[src/rtl/tape_head_unit_pkg.sv]
// Shared encodings for the tape head unit: command ops, head moves, FSM states, blank symbol.
package tape_head_unit_pkg;

    localparam int unsigned OP_W = 2;
    localparam int unsigned MV_W = 2;

    localparam logic [OP_W-1:0] OP_READ  = 2'b00;
    localparam logic [OP_W-1:0] OP_WRITE = 2'b01;
    localparam logic [OP_W-1:0] OP_CLEAR = 2'b10;
    localparam logic [OP_W-1:0] OP_HOME  = 2'b11;

    localparam logic [MV_W-1:0] MV_STAY  = 2'b00;
    localparam logic [MV_W-1:0] MV_RIGHT = 2'b01;
    localparam logic [MV_W-1:0] MV_LEFT  = 2'b10;

    typedef enum logic {
        ST_IDLE = 1'b0,
        ST_CLR  = 1'b1
    } state_t;

    // Blank symbol: only the MSB of a w-bit symbol set.
    function automatic logic [31:0] blank_sym(input int unsigned w);
        return 32'(1) << (w - 1);
    endfunction

endpackage

[src/rtl/tape_head_unit_cell_bank.sv]
// tape_cell_bank: DEPTH x SYM_W tape storage, one write port, combinational read port.
module tape_cell_bank
    import tape_head_unit_pkg::*;
#(
    parameter  int unsigned SYM_W  = 2,
    parameter  int unsigned DEPTH  = 8,
    localparam int unsigned HEAD_W = $clog2(DEPTH)
) (
    input  logic              i_clk,
    input  logic              i_rst,
    input  logic              i_we,
    input  logic [HEAD_W-1:0] i_waddr,
    input  logic [SYM_W-1:0]  i_wdata,
    input  logic [HEAD_W-1:0] i_raddr,
    output logic [SYM_W-1:0]  o_rdata
);

    localparam logic [SYM_W-1:0] BLANK = SYM_W'(blank_sym(SYM_W));

    logic [SYM_W-1:0] r_cells [DEPTH];

    always_ff @(posedge i_clk or posedge i_rst) begin
        if (i_rst) begin
            for (int i = 0; i < int'(DEPTH); i++) begin
                r_cells[i] <= BLANK;
            end
        end else if (i_we) begin
            r_cells[i_waddr] <= i_wdata;
        end
    end

    assign o_rdata = r_cells[i_raddr];

endmodule

[src/rtl/tape_head_unit.sv]
// Turing-machine tape with internal head pointer, command handshake and multi-cycle CLEAR sweep.
// Define TAPE_WRAP_EN to make head moves wrap at the tape ends (edge_err then never pulses).
module tape_head_unit
    import tape_head_unit_pkg::*;
#(
    parameter  int unsigned SYM_W    = 2,
    parameter  int unsigned DEPTH    = 8,
    parameter  int unsigned HOME_POS = 0,
    localparam int unsigned HEAD_W   = $clog2(DEPTH)
) (
    input  logic              i_clk,
    input  logic              i_reset,
    input  logic              i_cmd_valid,
    output logic              o_cmd_ready,
    input  logic [OP_W-1:0]   i_cmd_op,
    input  logic [SYM_W-1:0]  i_cmd_sym,
    input  logic [MV_W-1:0]   i_cmd_move,
    output logic              o_rd_valid,
    output logic [SYM_W-1:0]  o_rd_sym,
    output logic [HEAD_W-1:0] o_head,
    output logic              o_edge_err,
    output logic              o_busy
);

    localparam logic [SYM_W-1:0]  BLANK  = SYM_W'(blank_sym(SYM_W));
    localparam logic [HEAD_W-1:0] HOME_H = HEAD_W'(HOME_POS);
    localparam logic [HEAD_W-1:0] LAST_H = HEAD_W'(DEPTH - 1);

    state_t            r_state;
    logic [HEAD_W-1:0] r_head;
    logic [HEAD_W-1:0] r_idx;
    logic [SYM_W-1:0]  r_rd_sym;
    logic              r_rd_valid;
    logic              r_edge_err;
    logic              r_busy;
    logic              r_cmd_ready;

    logic              w_accept;
    logic [HEAD_W-1:0] w_head_mv;
    logic              w_edge_hit;
    logic              w_we;
    logic [HEAD_W-1:0] w_waddr;
    logic [SYM_W-1:0]  w_wdata;
    logic [SYM_W-1:0]  w_cell_rd;

    assign w_accept = i_cmd_valid & r_cmd_ready;

    // Head after the requested move; ends are compared explicitly so any DEPTH works.
    always_comb begin
        w_head_mv  = r_head;
        w_edge_hit = 1'b0;
        case (i_cmd_move)
            MV_RIGHT: begin
                if (r_head == LAST_H) begin
`ifdef TAPE_WRAP_EN
                    w_head_mv = '0;
`else
                    w_edge_hit = 1'b1;
`endif
                end else begin
                    w_head_mv = r_head + HEAD_W'(1);
                end
            end
            MV_LEFT: begin
                if (r_head == '0) begin
`ifdef TAPE_WRAP_EN
                    w_head_mv = LAST_H;
`else
                    w_edge_hit = 1'b1;
`endif
                end else begin
                    w_head_mv = r_head - HEAD_W'(1);
                end
            end
            default: ;
        endcase
    end

    // The sweep owns the write port while clearing; otherwise WRITE uses the pre-move head.
    always_comb begin
        w_we    = 1'b0;
        w_waddr = r_head;
        w_wdata = i_cmd_sym;
        if (r_state == ST_CLR) begin
            w_we    = 1'b1;
            w_waddr = r_idx;
            w_wdata = BLANK;
        end else if (w_accept && (i_cmd_op == OP_WRITE)) begin
            w_we = 1'b1;
        end
    end

    tape_cell_bank #(
        .SYM_W (SYM_W),
        .DEPTH (DEPTH)
    ) u_cells (
        .i_clk   (i_clk),
        .i_rst   (i_reset),
        .i_we    (w_we),
        .i_waddr (w_waddr),
        .i_wdata (w_wdata),
        .i_raddr (r_head),
        .o_rdata (w_cell_rd)
    );

    always_ff @(posedge i_clk or posedge i_reset) begin
        if (i_reset) begin
            r_state     <= ST_IDLE;
            r_head      <= HOME_H;
            r_idx       <= '0;
            r_rd_sym    <= BLANK;
            r_rd_valid  <= 1'b0;
            r_edge_err  <= 1'b0;
            r_busy      <= 1'b0;
            r_cmd_ready <= 1'b1;
        end else begin
            r_rd_valid <= 1'b0;
            r_edge_err <= 1'b0;
            case (r_state)
                ST_IDLE: begin
                    if (w_accept) begin
                        case (i_cmd_op)
                            OP_READ: begin
                                r_rd_sym   <= w_cell_rd;
                                r_rd_valid <= 1'b1;
                                r_head     <= w_head_mv;
                                r_edge_err <= w_edge_hit;
                            end
                            OP_WRITE: begin
                                r_head     <= w_head_mv;
                                r_edge_err <= w_edge_hit;
                            end
                            OP_CLEAR: begin
                                r_state     <= ST_CLR;
                                r_idx       <= '0;
                                r_busy      <= 1'b1;
                                r_cmd_ready <= 1'b0;
                            end
                            OP_HOME: r_head <= HOME_H;
                        endcase
                    end
                end
                ST_CLR: begin
                    if (r_idx == LAST_H) begin
                        r_state     <= ST_IDLE;
                        r_head      <= HOME_H;
                        r_busy      <= 1'b0;
                        r_cmd_ready <= 1'b1;
                    end else begin
                        r_idx <= r_idx + HEAD_W'(1);
                    end
                end
            endcase
        end
    end

    assign o_cmd_ready = r_cmd_ready;
    assign o_rd_valid  = r_rd_valid;
    assign o_rd_sym    = r_rd_sym;
    assign o_head      = r_head;
    assign o_edge_err  = r_edge_err;
    assign o_busy      = r_busy;

endmodule

[config.mk]
export PLATFORM = ihp-sg13g2
export DESIGN_NAME = tape_head_unit
export DESIGN_NICKNAME = d
export VERILOG_FILES = /design/src/rtl/tape_head_unit_pkg.sv /design/src/rtl/tape_head_unit_cell_bank.sv /design/src/rtl/tape_head_unit.sv
export SDC_FILE = /design/constraint.sdc
export NUM_CORES = 1
export LEC_CHECK = 0
export BUFFER_PORTS_ARGS = -buffer_cell sg13g2_buf_2
export CAP_MARGIN = 20
export CORE_AREA = 25 25 96 99
export CTS_CLUSTER_SIZE = 5
export DETAILED_ROUTE_END_ITERATION = 8
export DIE_AREA = 0 0 121 124
export PLACE_DENSITY = 0.79
export RECOVER_POWER = 100
export REMOVE_ABC_BUFFERS = 1
export SLEW_MARGIN = 40
export SYNTH_ARGS = -nofsm -noshare
export SYNTH_HDL_FRONTEND = slang
export SYNTH_SLANG_ARGS = --single-unit
[constraint.sdc]
create_clock -name i_clk -period 1.15 [get_ports i_clk]
set_input_delay 0.115 -clock i_clk [delete_from_list [all_inputs] [get_ports i_clk]]
set_output_delay 0.115 -clock i_clk [all_outputs]
set_load 0.01 [all_outputs]
==> reports/metrics.yaml, run 1 <==
gp_congestion: 0.492
rows: 19
tap_cells: 0
die-area_um2: 15000
cts_root_buffer: "buf_4"
n_antenna_cell: 0
grt_pass1_vias: 1267
synth_top_cell_by_area: "dfrbpq_1"
synth_comb_area_leader: "simple AND/OR/NAND/NOR gates"
htreeDepth: 3
post-route-period-util_pct: 93.8
peakVddDrop_mv: 4.66
ys_seq_area_share_pct: 51.1
synth_most_common_cell: "dfrbpq_1"
worst_pin_slew_ns: 0.289
synthXorXnorAreaFrac_pct: 0.522
hold_path.class: "input port to flop"
crit_path_end_kind: "flop"
clock.fmax_ghz: 0.927
cp_top_family: "compound AO/OA/AOI/OAI gates"
fp.dieH_um: 124
grt_max_degree: 9
netlist_instances: 145
initial_core_util_pct: 54.9
leakagePower_nw: 138
synth_top_cell_area_share_pct: 51.1
synth.area.top_cells: "dfrbpq_1, mux2_1, mux4_1"
finalHoldViolations: 0
metal4_length_um: 121
n_fill_cell: 264
ant_nets: 0
synth_cell_types: 26
dr.pass1.iters: 4
die_w_um: 121
critical_path_class: "flop to flop"
finalCriticalPeriod_ns: 1.08
drv_slew: 0
ys.flop_type: "dfrbpq_1"
dpl.hpwl_um: 3640
synthSimpleGateAreaFrac_pct: 18.5
synth_mux_area_share_pct: 17.2
antenna_found_initial: 0
synth_warnings: 1
route.metal3.wl_um: 1950
cpPeakStageDelay_ns: 0.27
cts_buffers: 9
syn_area_um2: 2780
synth_top_cells_by_count: "dfrbpq_1, mux2_1, nor2_1"
status: "completed"
wire_per_inst_um: 25.1
drv_fanout: 0
core_um2: 5070
dpl_cell_area_um2: 2970
via_per_inst: 6.16
fin_area_um2: 3120
drcViolationCount: 0
slew_headroom_pct: 88.5
ys_ff_latch: 29
p_per_area_nw_per_um2: 636
avgSynthCellArea_um2: 19.2
wl_metal2_um: 2640
path_cells: "or3_1 -> a22oi_1 -> a221oi_1 -> a21oi_1 -> or2_1"
area_growth_pct: 12.2
clk_latency_ns: 0.22
numClockSinks: 29
critical_path_peak_fanout: 8
final_layout_size_suffix_gt1_share_pct: 13.3
cts_tree: "done"
path_buf_inv: 0
setup-tns-final_ns: 0
start_kind: "flop"
synth_compound_area_share_pct: 7.50
cp.arrival_ns: 1.18
fin_skew_ns: 0.00569
route.vias.total: 1158
drv_cap: 0
cts_max_path_buffers: 2
pin_count: 18
io_buffers: 17
slowest_stage: "dfrbpq_1"
drt_iter0_markers: 52
clk_pin_slew_ns: 0.04
grt_pass1_wl_um: 7840
totalWireLength_um: 4710
grt_use_total_pct: 4.86
power_mw: 1.99
setup_viol: 0
cp_data_required_time_ns: 1.26
layout.nets: 196
grt-ovfl-total: 0
-- flip-flops by register name (all words and copies together) (netlist names) --
register and cells:
o_head 3, o_rd_valid 1, r_idx 3, o_busy 1
o_cmd_ready 1, o_rd_sym 2, r_state 1, o_edge_err 1
u_cells.r_cells 16
-- cell families (layout without fill, tap and decap cells) --
family | after synthesis | after routing
flip-flops | 29 | 29
buffers and inverters | 14 | 57
multiplexers | 22 | 22
XOR/XNOR | 1 | 1
AND/OR/NAND/NOR | 58 | 58
AO/OA/AOI/OAI | 21 | 21
-- layer usage --
layer / GRT usage, % / share of wire, % / vias up
Metal1: - / - / 614
Metal2: 12.7 / 56 / 520
Metal5: 0 / 0 / -
Metal3: 7.28 / 41 / 24
Metal4: 0 / 2.6 / 0
-- power by group --
part	total [mW]	switching, mW	internal [mW]
sequential	1.36	0.0118	1.35
combinational	0.0923	0.0470	0.0453
clock	0.533	0.240	0.293
total	1.99	0.299	1.69
-- layout make-up --
type | instances | area, um^2 | share of cell area (%)
Timing Repair Buffer | 36 | 283 | 9.07
Clock buffer | 9 | 131 | 4.19
Inverter | 9 | 49.0 | 1.57
Sequential cell | 29 | 1420 | 45.5
Clock inverter | 3 | 16.3 | 0.523
Multi-Input combinational cell | 102 | 1220 | 39.1
-- through the flow --
stage	util [%]	cells	setup slack (ns)	hold slack (ns)
global placement	58.7	175	0.0923	0.295
finish	61.6	188	0.0715	0.113
global route	61.6	188	-0.0176	0.108
CTS	61.6	187	0.0397	0.105
floorplan	-	140	0.00945	0.207
detailed placement	58.7	175	0.0603	0.298
-- layout by cell type, fill, tap and decap left out, types with 3 or more instances in the layout --
cell      Yosys  routed
a21oi_1      10      10
a22oi_1       5       5
and2_1        6       6
buf_1         0      24
buf_2         1      12
buf_4         1       9
dfrbpq_1     29      29
inv_1         9      12
mux2_1       18      18
mux4_1        4       4
nand2_1       8       7
nand2b_1      8       8
nand3_1       3       3
nand4_1       3       3
nor2_1       12      12
nor2b_1       6       6
nor3_1        4       4
o21ai_1       4       4
-- worst paths after layout --
check / from / end / slack [ns] / depth (start not counted)
max in group asynchronous: i_reset / u_cells.r_cells[3]$_DFFE_PP1P_ / 0.62 / 3
hold / removal: i_cmd_op[0] / o_rd_valid$_DFF_PP0_ / 0.11 / 2
setup / recovery: o_head[1]$_DFFE_PP0P_ / o_head[1]$_DFFE_PP0P_ / 0.07 / 5
min in group asynchronous: i_reset / u_cells.r_cells[15]$_DFFE_PP1P_ / 0.25 / 2
setup reg to reg: o_head[1]$_DFFE_PP0P_ / o_head[1]$_DFFE_PP0P_ / 0.07 / 5
hold reg to reg: o_busy$_DFFE_PP0P_ / o_busy$_DFFE_PP0P_ / 0.31 / 2
-- repair_timing --
item	4_1_cts	5_1_grt
endpoints found under the setup margin	0	14
setup buffers	0	1
hold buffers	0	0
gates resized for setup	0	5
-- worst register-to-register path, stage by stage, from the launching register on --
cell      delay, ns
dfrbpq_1       0.27
or3_1          0.13
a22oi_1        0.08
a221oi_1       0.26
a21oi_1        0.11
or2_1          0.11
(Power assumes the default switching activity.)
==> run 2: changes to the inputs <==
--- a/config.mk
+++ b/config.mk
@@ -6,12 +6,11 @@
 export NUM_CORES = 1
 export LEC_CHECK = 0
 export BUFFER_PORTS_ARGS = -buffer_cell sg13g2_buf_2
-export CAP_MARGIN = 20
-export CORE_AREA = 25 25 96 99
+export CORE_AREA = 25 25 90 108
 export CTS_CLUSTER_SIZE = 5
 export DETAILED_ROUTE_END_ITERATION = 8
-export DIE_AREA = 0 0 121 124
-export PLACE_DENSITY = 0.79
+export DIE_AREA = 0 0 115 133
+export PLACE_DENSITY = 0.76
 export RECOVER_POWER = 100
 export REMOVE_ABC_BUFFERS = 1
 export SLEW_MARGIN = 40
==> run 2 against run 1 <==
Net effect: core utilization shrank 0.64 points; largest power group unchanged; global-route usage decreased by 0.18 points; clock-buffer cell count is the same; non-clock buffer count is the same; cell area down 0.29%; highest routed layer unchanged.
==> reports/metrics.yaml, run 2 (same netlist as run 1, synthesis figures left out) <==
status: "completed"
p_int_mw: 1.69  # about the same
dr.pass1.iters: 4  # unchanged
finalHoldViolations: 0  # unchanged
cts_root_buffer: "buf_4"
fp.dieH_um: 133  # +7.3%
fin_skew_ns: 0.00520  # -0.000490 ns
clk_latency_ns: 0.22  # about the same
peakVddDrop_mv: 3.23  # -31%
power_mw: 1.99  # about the same
fin_ws_ns: 0.0751  # +0.00353 ns
slew_headroom_pct: 90.6  # +2.2 points
wire_per_inst_um: 25.1  # +0.32%
die-area_um2: 15300  # +1.9%
hold_path.class: "input port to flop"
htreeDepth: 3  # unchanged
dpl_cell_area_um2: 2980  # +0.37%
drt_iter0_markers: 57  # +9.6%
drcViolationCount: 0  # unchanged
p_sw_mw: 0.300  # +0.55%
dpl.hpwl_um: 3710  # +1.9%
fin_area_um2: 3110  # -0.29%
leakagePower_nw: 140  # +1.5%
largest_reg_flops: 16  # unchanged
tap_cells: 0  # unchanged
fin_hold_ws_ns: 0.120  # +0.00683 ns
final_layout_size_suffix_gt1_share_pct: 11.7  # -1.6 points
core_um2: 5110  # +0.75%
critical_path_class: "flop to flop"
rows: 21  # +2
layout_commonest_cell: "dfrbpq_1"
rsz0062_at_grt: "true"
clk_pin_slew_ns: 0.04  # about the same
worst_pin_slew_ns: 0.235  # -0.0541 ns
numClockSinks: 29  # unchanged
io_buffers: 17  # unchanged
p_comb_share_pct: 4.7  # about the same
setup_viol: 0  # unchanged
drv_fanout: 0  # unchanged
drv_slew: 0  # unchanged
critical_path_peak_fanout: 8  # unchanged
r2r_start: "r_state$_DFF_PP0_"
swShare_pct: 15.1  # +0.072 points
r2r-end: "o_head[1]$_DFFE_PP0P_"
totalWireLength_um: 4730  # +0.32%
setup-tns-final_ns: 0  # unchanged
dp_slack_ns: 0.101  # +0.0405 ns
ant_nets: 0  # unchanged
cts_setup_buffers: 0  # unchanged
min-delay-start: "i_cmd_op[0]"
gp_congestion: 0.458  # -6.9%
finalCriticalPeriod_ns: 1.07  # -0.00353 ns
pin_count: 18  # unchanged
stdcell_count: 188  # unchanged
initial_core_util_pct: 54.5  # -0.41 points
area_growth_pct: 11.9
cts_buffers: 9  # unchanged
cp.arrival_ns: 1.18  # about the same
rr_worst_depth: 5  # unchanged
n_fill_cell: 275  # +4.2%
grt_use_total_pct: 4.68  # -0.18 points
grt_pass1_wl_um: 7540  # -3.9%
min_path_cells: 2  # unchanged
reg2reg_slack_ns: 0.08  # about the same
via_per_inst: 6.38  # +3.6%
grt_pass1_vias: 1199  # -5.4%
final_core_util_pct: 60.9  # -0.64 points
top_register: "u_cells.r_cells"
place_inst: 176  # +0.57%
die_w_um: 115  # -5.0%
n_antenna_cell: 0  # unchanged
clock.fmax_ghz: 0.930  # +0.33%
start_kind: "flop"
min_to: "o_rd_valid$_DFF_PP0_"
final_cell_mix: "dfrbpq_1, buf_1, mux2_1"
cp_data_required_time_ns: 1.26  # about the same
post-route-period-util_pct: 93.5  # -0.31 points
cts_max_path_buffers: 2  # unchanged
cts_tree: "done"
antenna_found_initial: 0  # unchanged
seqPwrFrac_pct: 68.4  # about the same
layout.nets: 196  # unchanged
p_clk_share_pct: 26.9  # about the same
p_per_area_nw_per_um2: 639  # +0.36%
drv_cap: 0  # unchanged
grt_max_degree: 9  # unchanged
grt-ovfl-total: 0  # unchanged
crit_path_end_kind: "flop"
route.vias.total: 1200  # +3.6%
-- run 2: cell types whose count changed in the layout (fill, tap and decap cells not counted) --
cell	change
buf_1	+1
buf_2	-1
nand2_1	+1
nand2_2	-1
nor2b_1	+1
nor2b_2	-1
-- run 2: timing repair --
item                                    CTS  global route
hold buffers                              0             0
endpoints found under the setup margin    0             5
gates resized for setup                   0             0
endpoints found under the hold margin     0             0
-- run 2: final cells by class --
cell class                 instances  area [um^2]  area share [%]
clock buffer                       9          131            4.20
clock inverter                     3         16.3           0.525
inverter                           9         49.0            1.57
multi-input combinational        102         1210            39.0
sequential                        29         1420            45.7
timing repair buffer              36          281            9.04
-- run 2: power groups by stage --
stage,combinational (mW),sequential [mW],clock (mW)
2_1_floorplan,0.0570,1.37,0
3_3_place_gp,0.0917,1.37,0
3_5_place_dp,0.0947,1.37,0
4_1_cts,0.0950,1.36,0.548
5_1_grt,0.103,1.36,0.588
6_report,0.0928,1.36,0.534
-- run 2: worst max-delay path by stage --
stage                                     start                        endpoint  slack [ns]  depth (start not counted)
final                         r_state$_DFF_PP0_           o_head[1]$_DFFE_PP0P_        0.08                          5
after global routing          r_state$_DFF_PP0_  u_cells.r_cells[4]$_DFFE_PP0P_       -0.02                          5
after CTS                     r_state$_DFF_PP0_  u_cells.r_cells[8]$_DFFE_PP0P_        0.09                          6
after detailed placement      r_state$_DFF_PP0_  u_cells.r_cells[8]$_DFFE_PP0P_        0.10                          6
after global placement        r_state$_DFF_PP0_           o_head[1]$_DFFE_PP0P_         0.1                          5
after floorplan           o_head[0]$_DFFE_PP0P_           o_head[1]$_DFFE_PP0P_       0.009                          5
-- run 2: worst max-delay path, stage by stage, from the launching register on --
cell      delay (ns)
dfrbpq_1        0.23
buf_2           0.13
nand4_1         0.16
a221oi_1        0.24
a21oi_1         0.11
or2_1           0.11
-- run 2: routing by layer --
metal / track usage, % / wire length (um)
Metal2: 12.8 / 2680
Metal3: 6.53 / 1880
Metal4: 0 / 166
Metal5: 0 / 0
